File: src/rtl/pe_sched_pkg.sv
// Shared state encoding, mode encoding and default sizing for the PE-array scheduler.
package pe_sched_pkg;
  typedef enum logic [2:0] {
    ST_IDLE     = 3'd0,
    ST_DATA_PRE = 3'd1,
    ST_DS_SCAN  = 3'd2,
    ST_FS_SCAN  = 3'd3,
    ST_DONE     = 3'd4
  } state_e;

  localparam logic MODE_DS     = 1'b0;
  localparam logic MODE_HYBRID = 1'b1;

  localparam int ROW_W = 7;

  localparam int DEF_NUM_CB      = 4;
  localparam int DEF_NUM_COLS    = 32;
  localparam int DEF_PRE_CYCLES  = 64;
  localparam int DEF_DS_ROWS     = 38;
  localparam int DEF_DS_PRELOAD  = 8;
  localparam int DEF_FS_ROWS     = 21;
  localparam int DEF_FS_REF_ROWS = 4;
  localparam int DEF_FS_COL_LO   = 8;
  localparam int DEF_FS_COL_HI   = 23;
endpackage

File: src/rtl/pe_sched_decode.sv
// Combinational map from (state, pass, row) to the SAD/reference steering controls.
module pe_sched_decode
  import pe_sched_pkg::*;
#(
  parameter int NUM_CB      = DEF_NUM_CB,
  parameter int PRE_CYCLES  = DEF_PRE_CYCLES,
  parameter int DS_ROWS     = DEF_DS_ROWS,
  parameter int DS_PRELOAD  = DEF_DS_PRELOAD,
  parameter int FS_REF_ROWS = DEF_FS_REF_ROWS
) (
  input  state_e                      state,
  input  logic [$clog2(NUM_CB)-1:0]   pass,
  input  logic [ROW_W-1:0]            row,
  output logic [$clog2(NUM_CB)-1:0]   abs_control,
  output logic                        change_ref,
  output logic                        ref_input_control,
  output logic                        cb_select
);
  localparam int AW = $clog2(NUM_CB);
  localparam logic [ROW_W-1:0] PRE_HALF  = ROW_W'(PRE_CYCLES / 2);
  localparam logic [ROW_W-1:0] DS_PRE_R  = ROW_W'(DS_PRELOAD);
  localparam logic [ROW_W-1:0] DS_TAIL_R = ROW_W'(DS_ROWS - 4);
  localparam logic [ROW_W-1:0] FS_REF_R  = ROW_W'(FS_REF_ROWS);

  logic [AW-1:0] ds_even;
  logic [AW-1:0] ds_odd;

  // Down-sampled passes alternate between sub-block 2p and its partner 2p+1.
  assign ds_even = AW'({pass, 1'b0});
  assign ds_odd  = AW'({pass, 1'b1});

  always_comb begin
    abs_control       = '0;
    change_ref        = 1'b0;
    ref_input_control = 1'b0;
    cb_select         = 1'b1;
    unique case (state)
      ST_DATA_PRE: cb_select = (row < PRE_HALF);
      ST_DS_SCAN: begin
        cb_select         = (pass == '0);
        ref_input_control = 1'b1;
        if (row < DS_PRE_R) begin
          abs_control = ds_even;
          change_ref  = 1'b1;
        end else if (row < DS_TAIL_R) begin
          abs_control = row[0] ? ds_even : ds_odd;
          change_ref  = row[0];
        end else begin
          abs_control = ds_odd;
          change_ref  = 1'b1;
        end
      end
      ST_FS_SCAN: begin
        abs_control       = pass;
        cb_select         = 1'b0;
        change_ref        = 1'b1;
        ref_input_control = (row < FS_REF_R);
      end
      default: ;
    endcase
  end
endmodule

File: src/rtl/pe_array_sched.sv
// Per-CU scheduler: preload, then per-column down-sampled or full-sample scans, then a done pulse.
module pe_array_sched
  import pe_sched_pkg::*;
#(
  parameter int NUM_CB      = DEF_NUM_CB,
  parameter int NUM_COLS    = DEF_NUM_COLS,
  parameter int PRE_CYCLES  = DEF_PRE_CYCLES,
  parameter int DS_ROWS     = DEF_DS_ROWS,
  parameter int DS_PRELOAD  = DEF_DS_PRELOAD,
  parameter int FS_ROWS     = DEF_FS_ROWS,
  parameter int FS_REF_ROWS = DEF_FS_REF_ROWS,
  parameter int FS_COL_LO   = DEF_FS_COL_LO,
  parameter int FS_COL_HI   = DEF_FS_COL_HI
) (
  input  logic                          clk,
  input  logic                          rst,
  input  logic                          start,
  input  logic                          mode,
  input  logic                          abort,
  input  logic                          ref_valid,
  output logic                          in_curr_enable,
  output logic                          cb_select,
  output logic [$clog2(NUM_CB)-1:0]     abs_control,
  output logic                          change_ref,
  output logic                          ref_input_control,
  output logic                          pe_en,
  output logic [$clog2(NUM_COLS):0]     search_column_count,
  output logic [ROW_W-1:0]              search_row_count,
  output logic                          busy,
  output logic                          done
);
  localparam int AW = $clog2(NUM_CB);
  localparam int CW = $clog2(NUM_COLS) + 1;
  localparam logic [ROW_W-1:0] PRE_LAST = ROW_W'(PRE_CYCLES - 1);
  localparam logic [ROW_W-1:0] DS_LAST  = ROW_W'(DS_ROWS - 1);
  localparam logic [ROW_W-1:0] FS_LAST  = ROW_W'(FS_ROWS - 1);

  state_e           state_q, state_d;
  logic             mode_q, mode_d;
  logic [AW-1:0]    pass_q, pass_d;
  logic [ROW_W-1:0] row_q, row_d;
  logic [CW-1:0]    col_q, col_d;

  logic             in_curr_enable_q, in_curr_enable_d;
  logic             cb_select_q, cb_select_d;
  logic [AW-1:0]    abs_control_q, abs_control_d;
  logic             change_ref_q, change_ref_d;
  logic             ref_input_control_q, ref_input_control_d;
  logic             pe_en_q, pe_en_d;
  logic [CW-1:0]    search_column_count_q, search_column_count_d;
  logic [ROW_W-1:0] search_row_count_q, search_row_count_d;
  logic             busy_q, busy_d;
  logic             done_q, done_d;

  logic [AW-1:0]    dec_abs;
  logic             dec_chg, dec_ric, dec_cb;
  logic             is_scan, last_row, last_pass, last_col;
  logic [CW-1:0]    col_inc;

  pe_sched_decode #(
    .NUM_CB(NUM_CB), .PRE_CYCLES(PRE_CYCLES), .DS_ROWS(DS_ROWS),
    .DS_PRELOAD(DS_PRELOAD), .FS_REF_ROWS(FS_REF_ROWS)
  ) u_decode (
    .state(state_q), .pass(pass_q), .row(row_q),
    .abs_control(dec_abs), .change_ref(dec_chg),
    .ref_input_control(dec_ric), .cb_select(dec_cb)
  );

  function automatic state_e col_kind(input logic [CW-1:0] col, input logic m);
    return (m == MODE_HYBRID && col >= CW'(FS_COL_LO) && col <= CW'(FS_COL_HI))
           ? ST_FS_SCAN : ST_DS_SCAN;
  endfunction

  assign is_scan   = (state_q == ST_DS_SCAN) || (state_q == ST_FS_SCAN);
  assign last_row  = row_q == ((state_q == ST_FS_SCAN) ? FS_LAST : DS_LAST);
  assign last_pass = pass_q == ((state_q == ST_FS_SCAN) ? AW'(NUM_CB - 1) : AW'(1));
  assign last_col  = col_q == CW'(NUM_COLS - 1);
  assign col_inc   = col_q + 1'b1;

  always_comb begin
    state_d = state_q;
    mode_d  = mode_q;
    pass_d  = pass_q;
    row_d   = row_q;
    col_d   = col_q;
    unique case (state_q)
      ST_IDLE: if (start) begin
        state_d = ST_DATA_PRE;
        mode_d  = mode;
        pass_d  = '0;
        row_d   = '0;
        col_d   = '0;
      end
      // The row counter doubles as the preload cycle counter.
      ST_DATA_PRE: if (row_q == PRE_LAST) begin
        row_d   = '0;
        state_d = col_kind('0, mode_q);
      end else begin
        row_d = row_q + 1'b1;
      end
      ST_DS_SCAN, ST_FS_SCAN: if (ref_valid) begin
        if (!last_row) begin
          row_d = row_q + 1'b1;
        end else begin
          row_d = '0;
          if (!last_pass) begin
            pass_d = pass_q + 1'b1;
          end else begin
            pass_d  = '0;
            col_d   = col_inc;
            state_d = last_col ? ST_DONE : col_kind(col_inc, mode_q);
          end
        end
      end
      ST_DONE: begin
        state_d = ST_IDLE;
        col_d   = '0;
      end
      default: state_d = ST_IDLE;
    endcase
    if (abort) begin
      state_d = ST_IDLE;
      pass_d  = '0;
      row_d   = '0;
      col_d   = '0;
    end
  end

  // Output stage describes the row presented this cycle; a stalled row shows pe_en=0.
  always_comb begin
    in_curr_enable_d      = (state_q == ST_DATA_PRE);
    cb_select_d           = dec_cb;
    abs_control_d         = dec_abs;
    change_ref_d          = dec_chg && ref_valid;
    ref_input_control_d   = dec_ric;
    pe_en_d               = is_scan && ref_valid;
    search_row_count_d    = is_scan ? row_q : '0;
    search_column_count_d = (is_scan || state_q == ST_DONE) ? col_q : '0;
    busy_d                = (state_q != ST_IDLE);
    done_d                = (state_q == ST_DONE);
    if (abort) begin
      in_curr_enable_d      = 1'b0;
      cb_select_d           = 1'b1;
      abs_control_d         = '0;
      change_ref_d          = 1'b0;
      ref_input_control_d   = 1'b0;
      pe_en_d               = 1'b0;
      search_row_count_d    = '0;
      search_column_count_d = '0;
      busy_d                = 1'b0;
      done_d                = 1'b0;
    end
  end

  always_ff @(posedge clk) begin
    if (rst) begin
      state_q               <= ST_IDLE;
      mode_q                <= MODE_DS;
      pass_q                <= '0;
      row_q                 <= '0;
      col_q                 <= '0;
      in_curr_enable_q      <= 1'b0;
      cb_select_q           <= 1'b1;
      abs_control_q         <= '0;
      change_ref_q          <= 1'b0;
      ref_input_control_q   <= 1'b0;
      pe_en_q               <= 1'b0;
      search_column_count_q <= '0;
      search_row_count_q    <= '0;
      busy_q                <= 1'b0;
      done_q                <= 1'b0;
    end else begin
      state_q               <= state_d;
      mode_q                <= mode_d;
      pass_q                <= pass_d;
      row_q                 <= row_d;
      col_q                 <= col_d;
      in_curr_enable_q      <= in_curr_enable_d;
      cb_select_q           <= cb_select_d;
      abs_control_q         <= abs_control_d;
      change_ref_q          <= change_ref_d;
      ref_input_control_q   <= ref_input_control_d;
      pe_en_q               <= pe_en_d;
      search_column_count_q <= search_column_count_d;
      search_row_count_q    <= search_row_count_d;
      busy_q                <= busy_d;
      done_q                <= done_d;
    end
  end

  assign in_curr_enable      = in_curr_enable_q;
  assign cb_select           = cb_select_q;
  assign abs_control         = abs_control_q;
  assign change_ref          = change_ref_q;
  assign ref_input_control   = ref_input_control_q;
  assign pe_en               = pe_en_q;
  assign search_column_count = search_column_count_q;
  assign search_row_count    = search_row_count_q;
  assign busy                = busy_q;
  assign done                = done_q;
endmodule

File: config.mk
export PLATFORM = asap7
export DESIGN_NAME = pe_array_sched
export DESIGN_NICKNAME = d
export VERILOG_FILES = /design/src/rtl/pe_sched_pkg.sv /design/src/rtl/pe_sched_decode.sv /design/src/rtl/pe_array_sched.sv
export SDC_FILE = /design/constraint.sdc
export NUM_CORES = 1
export LEC_CHECK = 0
export ABC_AREA = 1
export BUFFER_PORTS_ARGS = -buffer_cell BUFx2_ASAP7_75t_R
export CORE_AREA = 1 1 8.7 8.9
export CORNER = BC
export DETAILED_ROUTE_END_ITERATION = 16
export DIE_AREA = 0 0 9.7 9.9
export PLACE_DENSITY = 0.81
export SLEW_MARGIN = 10
export SYNTH_ARGS = -nofsm -noshare
export SYNTH_HDL_FRONTEND = slang
export SYNTH_HIERARCHICAL = 1
export SYNTH_MINIMUM_KEEP_SIZE = 0
export SYNTH_SLANG_ARGS = --single-unit
File: constraint.sdc
# times in ps, capacitances in fF
create_clock -name clk -period 439 [get_ports clk]
set_clock_uncertainty 20 [all_clocks]
set_input_delay 21.95 -clock clk [delete_from_list [all_inputs] [get_ports clk]]
set_output_delay 21.95 -clock clk [all_outputs]
set_load 2 [all_outputs]
# Word level (Yosys, flattened, before mapping)
# Cells that the tools add are included.
# totals
regBits	41
in_bits	6
out_inout_bits	22
wordCells	94
# classes
add_sub_neg	3
magnitude_cmp	6
n_eq_ne	13
mux	34
bitwise_logic	2
reduce_logical	21
# op_table
cell	count
$mux 6	5
$mux 7	4
$pmux 7 s3	1
$mux 3	6
$pmux 6 s3	1
$lt 7x6->1 const B	2
$mux 2	5
$ne 2x2->1 const B	5
$reduce_and 5->1	2
$pmux 3 s3	1
$reduce_bool 3->1	3
$pmux 2 s2	2
$add 7x1->7 const B	1
$eq 7x6->1	1
$eq 7x6->1 const B	1
$lt 7x3->1 const B	1
$lt 7x4->1 const B	1
$add 6x1->6 const B	1
$eq 3x2->1 const B	2
$eq 6x5->1 const B	1
$ge 6x4->1 const B	1
$le 6x5->1 const B	1
$mux 1	6
$reduce_or 3->1	2
other kinds (16)	23

# Depth between registers and ports, before layout
# Gate-level depths: netlist of the first run.
# depth
word_depth	10
depth_mapped	10

# Modules after synthesis
# Netlist of the first run, hierarchy kept.
# by_module_without_submodules
module	n_inst	cells_each	area_per_inst_um2	seq_area_each_um2
pe_array_sched	1	253	31.449	11.956
pe_sched_decode	1	30	2.814	0.000

# Worst setup path after synthesis of the first run
# OpenSTA, ideal clock, no wires.
# synth_path
path_kind	register -> register
startpoint	register state_q[1]
endpoint	register row_q[0]
arrival_ps	186.0
t_required_ps	403.8
setup_slack_ps	217.8
stages_incl_launch_ff	9
path_buffers	1
period_less_slack_ps	221.2
path_cell_list	DFFHQNx1 -> AND2x4 -> NAND2x2 -> NOR2x2 -> NOR3x1 -> BUFx6f -> NAND2x1 -> AND2x2 -> AND3x2
# synth_via
elab_chain_len	6
elab_cells_between_ends	14
# synth_rtl
element	line_no	source
start, declared	pe_array_sched.sv:38	state_e state_q, state_d;
start signal, assigned	pe_array_sched.sv:173	state_q <= state_d;
$eq 3x2->1	pe_array_sched.sv:75, pe_array_sched.sv:86	
$mux 6	pe_array_sched.sv:75	assign last_row = row_q == ((state_q == ST_FS_SCAN) ? FS_LAST : DS_LAST);
$eq 7x6->1	pe_array_sched.sv:75	
$mux 7	pe_array_sched.sv:102	if (!last_row) begin
$mux 7	pe_array_sched.sv:101	ST_DS_SCAN, ST_FS_SCAN: if (ref_valid) begin
$pmux 7 s3	pe_array_sched.sv:86	unique case (state_q)
end signal, assigned	pe_array_sched.sv:176	row_q <= row_d;
end, declared	pe_array_sched.sv:41	logic [ROW_W-1:0] row_q, row_d;
# Parallel ways exist; a longest one is shown, timed or not. The select of a mux whose other input is x is not followed.
# A chain may end at the register's enable or synchronous reset.

# Worst setup path after layout of the first run
# layout_path
startpoint	register state_q[1]
endpoint	register row_q[6]
# The elaborated chain is that of the path after synthesis.

==> results.json, run 1 <==
{
  "synth.cells.most_frequent": "INVx1, DFFHQNx1, NOR2x1, NAND2x1, AOI21x1",
  "timing.critical_path.cells": "INVx5 -> NAND2x2 -> NOR2x1 -> NOR3x1 -> NAND2x1 -> XOR2x2 -> AND3x1",
  "multi_input_area_um2": 18.4,
  "pin_count": 28,
  "required_ps": 453,
  "status": "finished, final reports clean",
  "max-slew-margin-rel": 0.576,
  "wl_m4_um": 39,
  "cts_tree": "built",
  "main_area_contributors_after_synthesis": "DFFHQNx1, AOI21x1, NOR2x1",
  "number_of_vias_after_detailed_routing": 2146,
  "total_power_w": 0.000313,
  "place.gp.congestion": 0.509,
  "post_cts_resized": 0,
  "first_global_vias": 2068,
  "placement.setup.worst_slack_ps": 164,
  "syn-instance-count": 283,
  "placement.cell_area_um2": 36.8,
  "synth.yosys.warnings": 33,
  "grt_overflow": 0,
  "holdCritStartpoint": "start",
  "post_dp_hpwl_um": 433,
  "yosysMostFrequentCell": "INVx1",
  "synth_seq_cells": 41,
  "io_buffers": 27,
  "die_footprint_um2": 96.0,
  "cellPowerDensity_nw_per_um2": 8110,
  "design.core.area_um2": 58.0,
  "clk_latency_ps": 40,
  "maxCapViolations": 0,
  "grt_max_degree": 24,
  "crit_fanout": 11,
  "grtUsageTotal": 0.0732,
  "h-tree-depth": 2,
  "start_of_the_worst_register_to_register_path": "state_q[1]$_SDFFE_PP0P_",
  "floorplan.die.width_um": 9.70,
  "clock_tree.buffer_depth": 2,
  "timing.setup.tns_ps": 0,
  "wirelength_um": 543,
  "slowest_stage": "DFFHQNx1",
  "post_cts_hold_buffer_count": 8,
  "wl_m3_um": 265,
  "fp.dieH_um": 9.90,
  "ff_latch_area_um2": 12.0,
  "setup_crit_start": "state_q[1]$_SDFFE_PP0P_",
  "postSynth.asyncResetShare": 0,
  "finalWorstPathRequiredPeriod_ps": 266,
  "period_share": 0.605,
  "synthDominantCellAreaShare": 0.349,
  "finalMaxSlewViolations": 0,
  "synth_nets": 289,
  "yosys.cell_types.count": 30,
  "nNetsFinal": 322,
  "syn_avg_cell_area_um2": 0.121,
  "timing.setup.critical_path_class": "reg2reg",
  "area.growth.synth_to_final_pct": 12.7,
  "final_routed_wire_length_divided_by_cell_count_um": 1.46,
  "cpPeakStageDelay_ps": 64,
  "remaining_drc_errors": 0,
  "grt_setup_unrepaired": "false",
  "synth-main-ff-cell": "DFFHQNx1",
  "cts-buffers-inserted": 5,
  "min_path_type": "in2reg",
  "drive_gt1_frac": 0.303,
  "crit_arrival_ps": 280,
  "global_route_wire_length_before_repair_um": 913,
  "synth_seq_area_share": 0.349,
  "number_of_buffers_added_for_setup_after_cts": 0,
  "startpoint_type": "flip-flop",
  "drtAntennaViolNets": 0,
  "firstDrtPassIters": 4,
  "static-leakage-power_nw": 24.3,
  "floorplan.initialDensity": 0.591,
  "cts.clk_slew.worst_paths_ps": 30,
  "worst_ir_drop_vdd_uv": 2250,
  "tightestPinTransition_ps": 136,
  "cts.sinks": 41,
  "timing.final.setup_violations": 0,
  "fp-row-count": 28,
  "antenna_cells": 0,
  "hold_viol_final": 0,
  "drt_iter0_drc": 31,
  "cp-end-kind": "flip-flop",
  "detail_route.wirelength.m2_um": 225,
  "fmax_mhz": 3760,
  "final.fill_count": 318,
  "postLayoutSetupSlackWorst_ps": 173,
  "finalInstanceArea_um2": 38.6,
  "cts_root_cell": "BUFx2",
  "detail_route.vias_per_cell": 5.75,
  "cell_taking_the_most_area_after_synthesis": "DFFHQNx1",
  "syn_area_um2": 34.3
}
[through the flow]
stage / hold slack (ps) / std cells / utilization
final: 3.43 / 373 / 0.666
after detailed placement: 16.8 / 357 / 0.634
after floorplan: 1.96 / 283 / -
after global placement: 17.0 / 357 / 0.634
after global routing: 2.75 / 373 / 0.666
after CTS: 3.57 / 373 / 0.666
[cell usage in the layout, fill, tap and decap left out]
cell,n
NOR2x1,31
OA211x2,1
OR4x1,4
AND3x1,15
INVx2,7
AND3x2,1
BUFx24,1
NAND3x1,3
NOR2x2,7
OR2x2,2
BUFx2,40
NAND2x1,28
AO21x2,2
DFFHQNx1,41
OA21x2,2
NOR3x1,4
INVx4,1
AO22x2,1
INVx5,1
NAND2x2,6
AO21x1,10
AOI21x1,26
AND2x4,1
BUFx12,2
XOR2x2,7
AND2x2,13
INVx1,48
OAI21x1,11
INVx3,1
[critical path: cells and delay by family (launching register included)]
| kind | cells | cell delay (ps) |
|---|---|---|
| xor gates and xnor gates | 1 | 27 |
| buffers and inverters | 1 | 17 |
| DFF | 1 | 64 |
| and+or+nand+nor | 5 | 127 |
[report_power, final]
part	total, W	internal (W)	switching (W)
clock	0.000126	0.0000767	0.0000490
sequential	0.000146	0.000143	0.00000301
combinational	0.0000412	0.0000145	0.0000266
[state kept, by name, summed over array words and instances (netlist names)]
name,flops
abs_control,2
search_row_count,7
in_curr_enable,1
busy,1
mode_q,1
cb_select,1
row_q,7
pass_q,2
search_column_count,6
change_ref,1
pe_en,1
ref_input_control,1
state_q,3
done,1
col_q,6
[routing by layer]
| layer | vias up | GRT usage | share of wire |
|---|---|---|---|
| M1 | 933 | - | - |
| M2 | 1103 | 0.163 | 0.41 |
| M3 | 97 | 0.151 | 0.49 |
| M4 | 13 | 0.0219 | 0.072 |
| M5 | 0 | 0.0189 | 0.022 |
| M6 | 0 | 0 | 0 |
| M7 | - | 0 | 0 |
[layout make-up]
class                           instances  area share
Clock buffer                            8      0.0328
Timing Repair Buffer                   35      0.0661
Tap cell                               56      0.0423
Multi-Input combinational cell        175       0.478
Sequential cell                        41       0.310
Inverter                               58      0.0717
[logic make-up (layout without fill, tap and decap cells)]
| group | Yosys count | after routing | synth area share |
|---|---|---|---|
| simple gates | 115 | 115 | 0.334 |
| buf+inv | 67 | 101 | 0.113 |
| compound gates | 53 | 53 | 0.171 |
| flops | 41 | 41 | 0.349 |
| xor+xnor | 7 | 7 | 0.0328 |
[final timing paths]
check                                           end  slack [ps]  cells after the start
setup / recovery              row_q[6]$_SDFFE_PP0P_         173                      7
hold / removal                  mode_q$_SDFFE_PP0P_           3                      4
setup reg to reg              row_q[6]$_SDFFE_PP0P_         173                      7
hold reg to reg   search_column_count[2]$_SDFF_PP0_          17                      1
No activity file was read; power rests on OpenSTA's default activity.
==> run 2, diff against run 1 <==
--- a/config.mk
+++ b/config.mk
@@ -5,13 +5,13 @@
 export SDC_FILE = /design/constraint.sdc
 export NUM_CORES = 1
 export LEC_CHECK = 0
-export ABC_AREA = 1
+export ABC_AREA = 0
 export BUFFER_PORTS_ARGS = -buffer_cell BUFx2_ASAP7_75t_R
-export CORE_AREA = 1 1 8.7 8.9
+export CORE_AREA = 1 1 8.3 8.5
 export CORNER = BC
 export DETAILED_ROUTE_END_ITERATION = 16
-export DIE_AREA = 0 0 9.7 9.9
-export PLACE_DENSITY = 0.81
+export DIE_AREA = 0 0 9.3 9.5
+export PLACE_DENSITY = 0.79
 export SLEW_MARGIN = 10
 export SYNTH_ARGS = -nofsm -noshare
 export SYNTH_HDL_FRONTEND = slang
==> constraint.sdc (replaced) <==
# times in ps, capacitances in fF
create_clock -name clk -period 260 [get_ports clk]
set_clock_uncertainty 20 [all_clocks]
set_input_delay 13 -clock clk [delete_from_list [all_inputs] [get_ports clk]]
set_output_delay 13 -clock clk [all_outputs]
set_load 2 [all_outputs]
==> run 2 against run 1 <==
Global-route usage down 0.076 points. Sequential power up 65%. Critical path depth down 1. Count of clock-buffer cells in the layout down 2. Clock power about the same. Synthesized cell count down 14%. Maximum frequency up 15%. Via count up 0.14%. Sequential share of layout area up 3.5 points. Final area down 10%.
==> results.json, run 2 <==
{
  "status": "finished, final reports clean",
  "grt_overflow": 0,
  "timing.final.setup_violations": 0,
  "whs_endpoint": "done$_SDFF_PP0_",
  "wirelength_um": 492,
  "cts.clk_slew.worst_paths_ps": 25,
  "placed_cells": 325,
  "synth.cells.most_frequent": "INVx1, DFFHQNx1, AND2x2, NOR2x1, OA21x2",
  "final_routed_wire_length_divided_by_cell_count_um": 1.42,
  "hold_viol_final": 0,
  "finalWorstPathRequiredPeriod_ps": 230,
  "floorplan.initialDensity": 0.556,
  "crit_arrival_ps": 242,
  "synth_seq_cells": 41,
  "synth_seq_area_share": 0.408,
  "setup_crit_start": "row_q[3]$_SDFFE_PP0P_",
  "detail_route.vias_per_cell": 6.21,
  "holdCritStartpoint": "abort",
  "nNetsFinal": 299,
  "drive_gt1_frac": 0.397,
  "drt_iter0_drc": 40,
  "timing.setup.critical_path_class": "reg2reg",
  "cts_tree": "built",
  "syn_area_um2": 29.3,
  "die_footprint_um2": 88.4,
  "grt_max_degree": 21,
  "cts.sinks": 41,
  "required_ps": 272,
  "cp-end-kind": "flip-flop",
  "maxCapViolations": 0,
  "fp-row-count": 27,
  "yosys.cell_types.count": 29,
  "antenna_cells": 0,
  "tightestPinTransition_ps": 49.0,
  "slowest_stage": "DFFHQNx1",
  "crit_fanout": 5,
  "multi_input_area_um2": 14.9,
  "ff2ff_path_depth": 6,
  "number_of_buffers_added_for_setup_after_cts": 0,
  "max-slew-margin-rel": 0.847,
  "finalInstanceArea_um2": 34.7,
  "worst_ir_drop_vdd_uv": 2740,
  "r2r_end": "state_q[0]$_SDFFE_PP0P_",
  "yosysMostFrequentCell": "INVx1",
  "remaining_drc_errors": 0,
  "main_area_contributors_after_synthesis": "DFFHQNx1, AND2x2, INVx1",
  "cpPeakStageDelay_ps": 51,
  "drtAntennaViolNets": 0,
  "synth-main-ff-cell": "DFFHQNx1",
  "cellPowerDensity_nw_per_um2": 12100,
  "h-tree-depth": 2,
  "final.fill_count": 297,
  "clk_latency_ps": 39,
  "final_common_cell": "BUFx2",
  "start_of_the_worst_register_to_register_path": "row_q[3]$_SDFFE_PP0P_",
  "place.gp.congestion": 0.506,
  "period_share": 0.886,
  "register_to_register_setup_slack_ps": 30,
  "min_path_type": "in2reg",
  "synthDominantCellAreaShare": 0.408,
  "synth.yosys.warnings": 33,
  "cts_root_cell": "BUFx2",
  "postSynth.asyncResetShare": 0,
  "number_of_vias_after_detailed_routing": 2149,
  "worst_path_most_repeated_cell": "OA21x2",
  "synth_nets": 249,
  "placement.cell_area_um2": 33.0,
  "layout.cells.non_filler": 346,
  "fmax_mhz": 4340,
  "grtUsageTotal": 0.0725,
  "worst_hold_path.num_cells": 5,
  "syn_avg_cell_area_um2": 0.121,
  "firstDrtPassIters": 3,
  "first_global_vias": 1952,
  "static-leakage-power_nw": 22.7,
  "mostFrequentLayoutCells": "BUFx2, INVx1, DFFHQNx1, AND2x2, NOR2x1",
  "syn-instance-count": 243,
  "cts-buffers-inserted": 5,
  "area.growth.synth_to_final_pct": 18.4,
  "clock_tree.buffer_depth": 2,
  "timing.critical_path.cells": "OR4x2 -> OR3x2 -> OAI21x1 -> OA211x2 -> OA21x2 -> OA21x2",
  "grt_setup_unrepaired": "false",
  "floorplan.die.width_um": 9.30,
  "timing.setup.tns_ps": 0,
  "global_route_wire_length_before_repair_um": 832,
  "cell_taking_the_most_area_after_synthesis": "DFFHQNx1",
  "design.core.area_um2": 52.8,
  "post_dp_hpwl_um": 378,
  "fp.dieH_um": 9.50,
  "finalMaxSlewViolations": 0,
  "io_buffers": 27,
  "startpoint_type": "flip-flop",
  "ff_latch_area_um2": 12.0,
  "pin_count": 28
}
run 2: kinds of logic (layout without fill, tap and decap cells):
kind of cell,count (synthesis),after routing,synth area share
and+or+nand+nor,97,97,0.302
buffers and inverters,52,101,0.0850
AOI/OAI and AO/OA,50,50,0.189
DFF,41,41,0.408
xor gates and xnor gates,3,3,0.0164
run 2: how the worst max path moves through the flow:
stage,to,slack [ps]
after CTS,state_q[0]$_SDFFE_PP0P_,31
after global placement,state_q[1]$_SDFFE_PP0P_,31
after global routing,state_q[0]$_SDFFE_PP0P_,26
after detailed placement,state_q[1]$_SDFFE_PP0P_,28
final,state_q[0]$_SDFFE_PP0P_,30
after floorplan,state_q[1]$_SDFFE_PP0P_,36
run 2: final cells by class:
class	instances	area share
sequential	41	0.344
multi-input combinational	150	0.429
inverter	46	0.0588
timing repair buffer	49	0.106
clock buffer	6	0.0172
tap	54	0.0453
run 2: where the power goes:
group	switching, W	internal (W)
sequential	0.00000200	0.000239
clock	0.0000712	0.0000520
combinational	0.0000306	0.0000251
total	0.000104	0.000317
run 2: metal layers:
| layer | routed length [um] | global-route usage | part of all wire |
|---|---|---|---|
| M5 | 12 | 0.0206 | 0.024 |
| M7 | 0 | 0 | 0 |
| M4 | 57 | 0.0234 | 0.12 |
| M6 | 0 | 0 | 0 |
| M3 | 237 | 0.144 | 0.48 |
| M2 | 185 | 0.164 | 0.38 |
run 2: metrics by stage:
step / utilization / setup WS (ps) / hold WS [ps] / power [W]
5_1_grt: 0.658 / 25.8 / 2.50 / 0.000431
3_3_place_gp: 0.626 / 31.1 / 12.3 / 0.000302
4_1_cts: 0.658 / 31.0 / 2.13 / 0.000421
3_5_place_dp: 0.626 / 27.6 / 12.0 / 0.000302
6_report: 0.658 / 29.7 / 3.19 / 0.000420
2_1_floorplan: - / 35.7 / -7.54 / 0.000293
run 2: worst max-delay path, delay by kind of cell, from the launching register on:
family | cells | cell delay [ps]
compound gates | 4 | 78
simple gates | 2 | 74
flops | 1 | 51
run 2: repair_timing:
action | in CTS | in global routing
resized for setup | 0 | 0
hold buffers | 15 | 0
hold endpoints to repair | 12 | 0
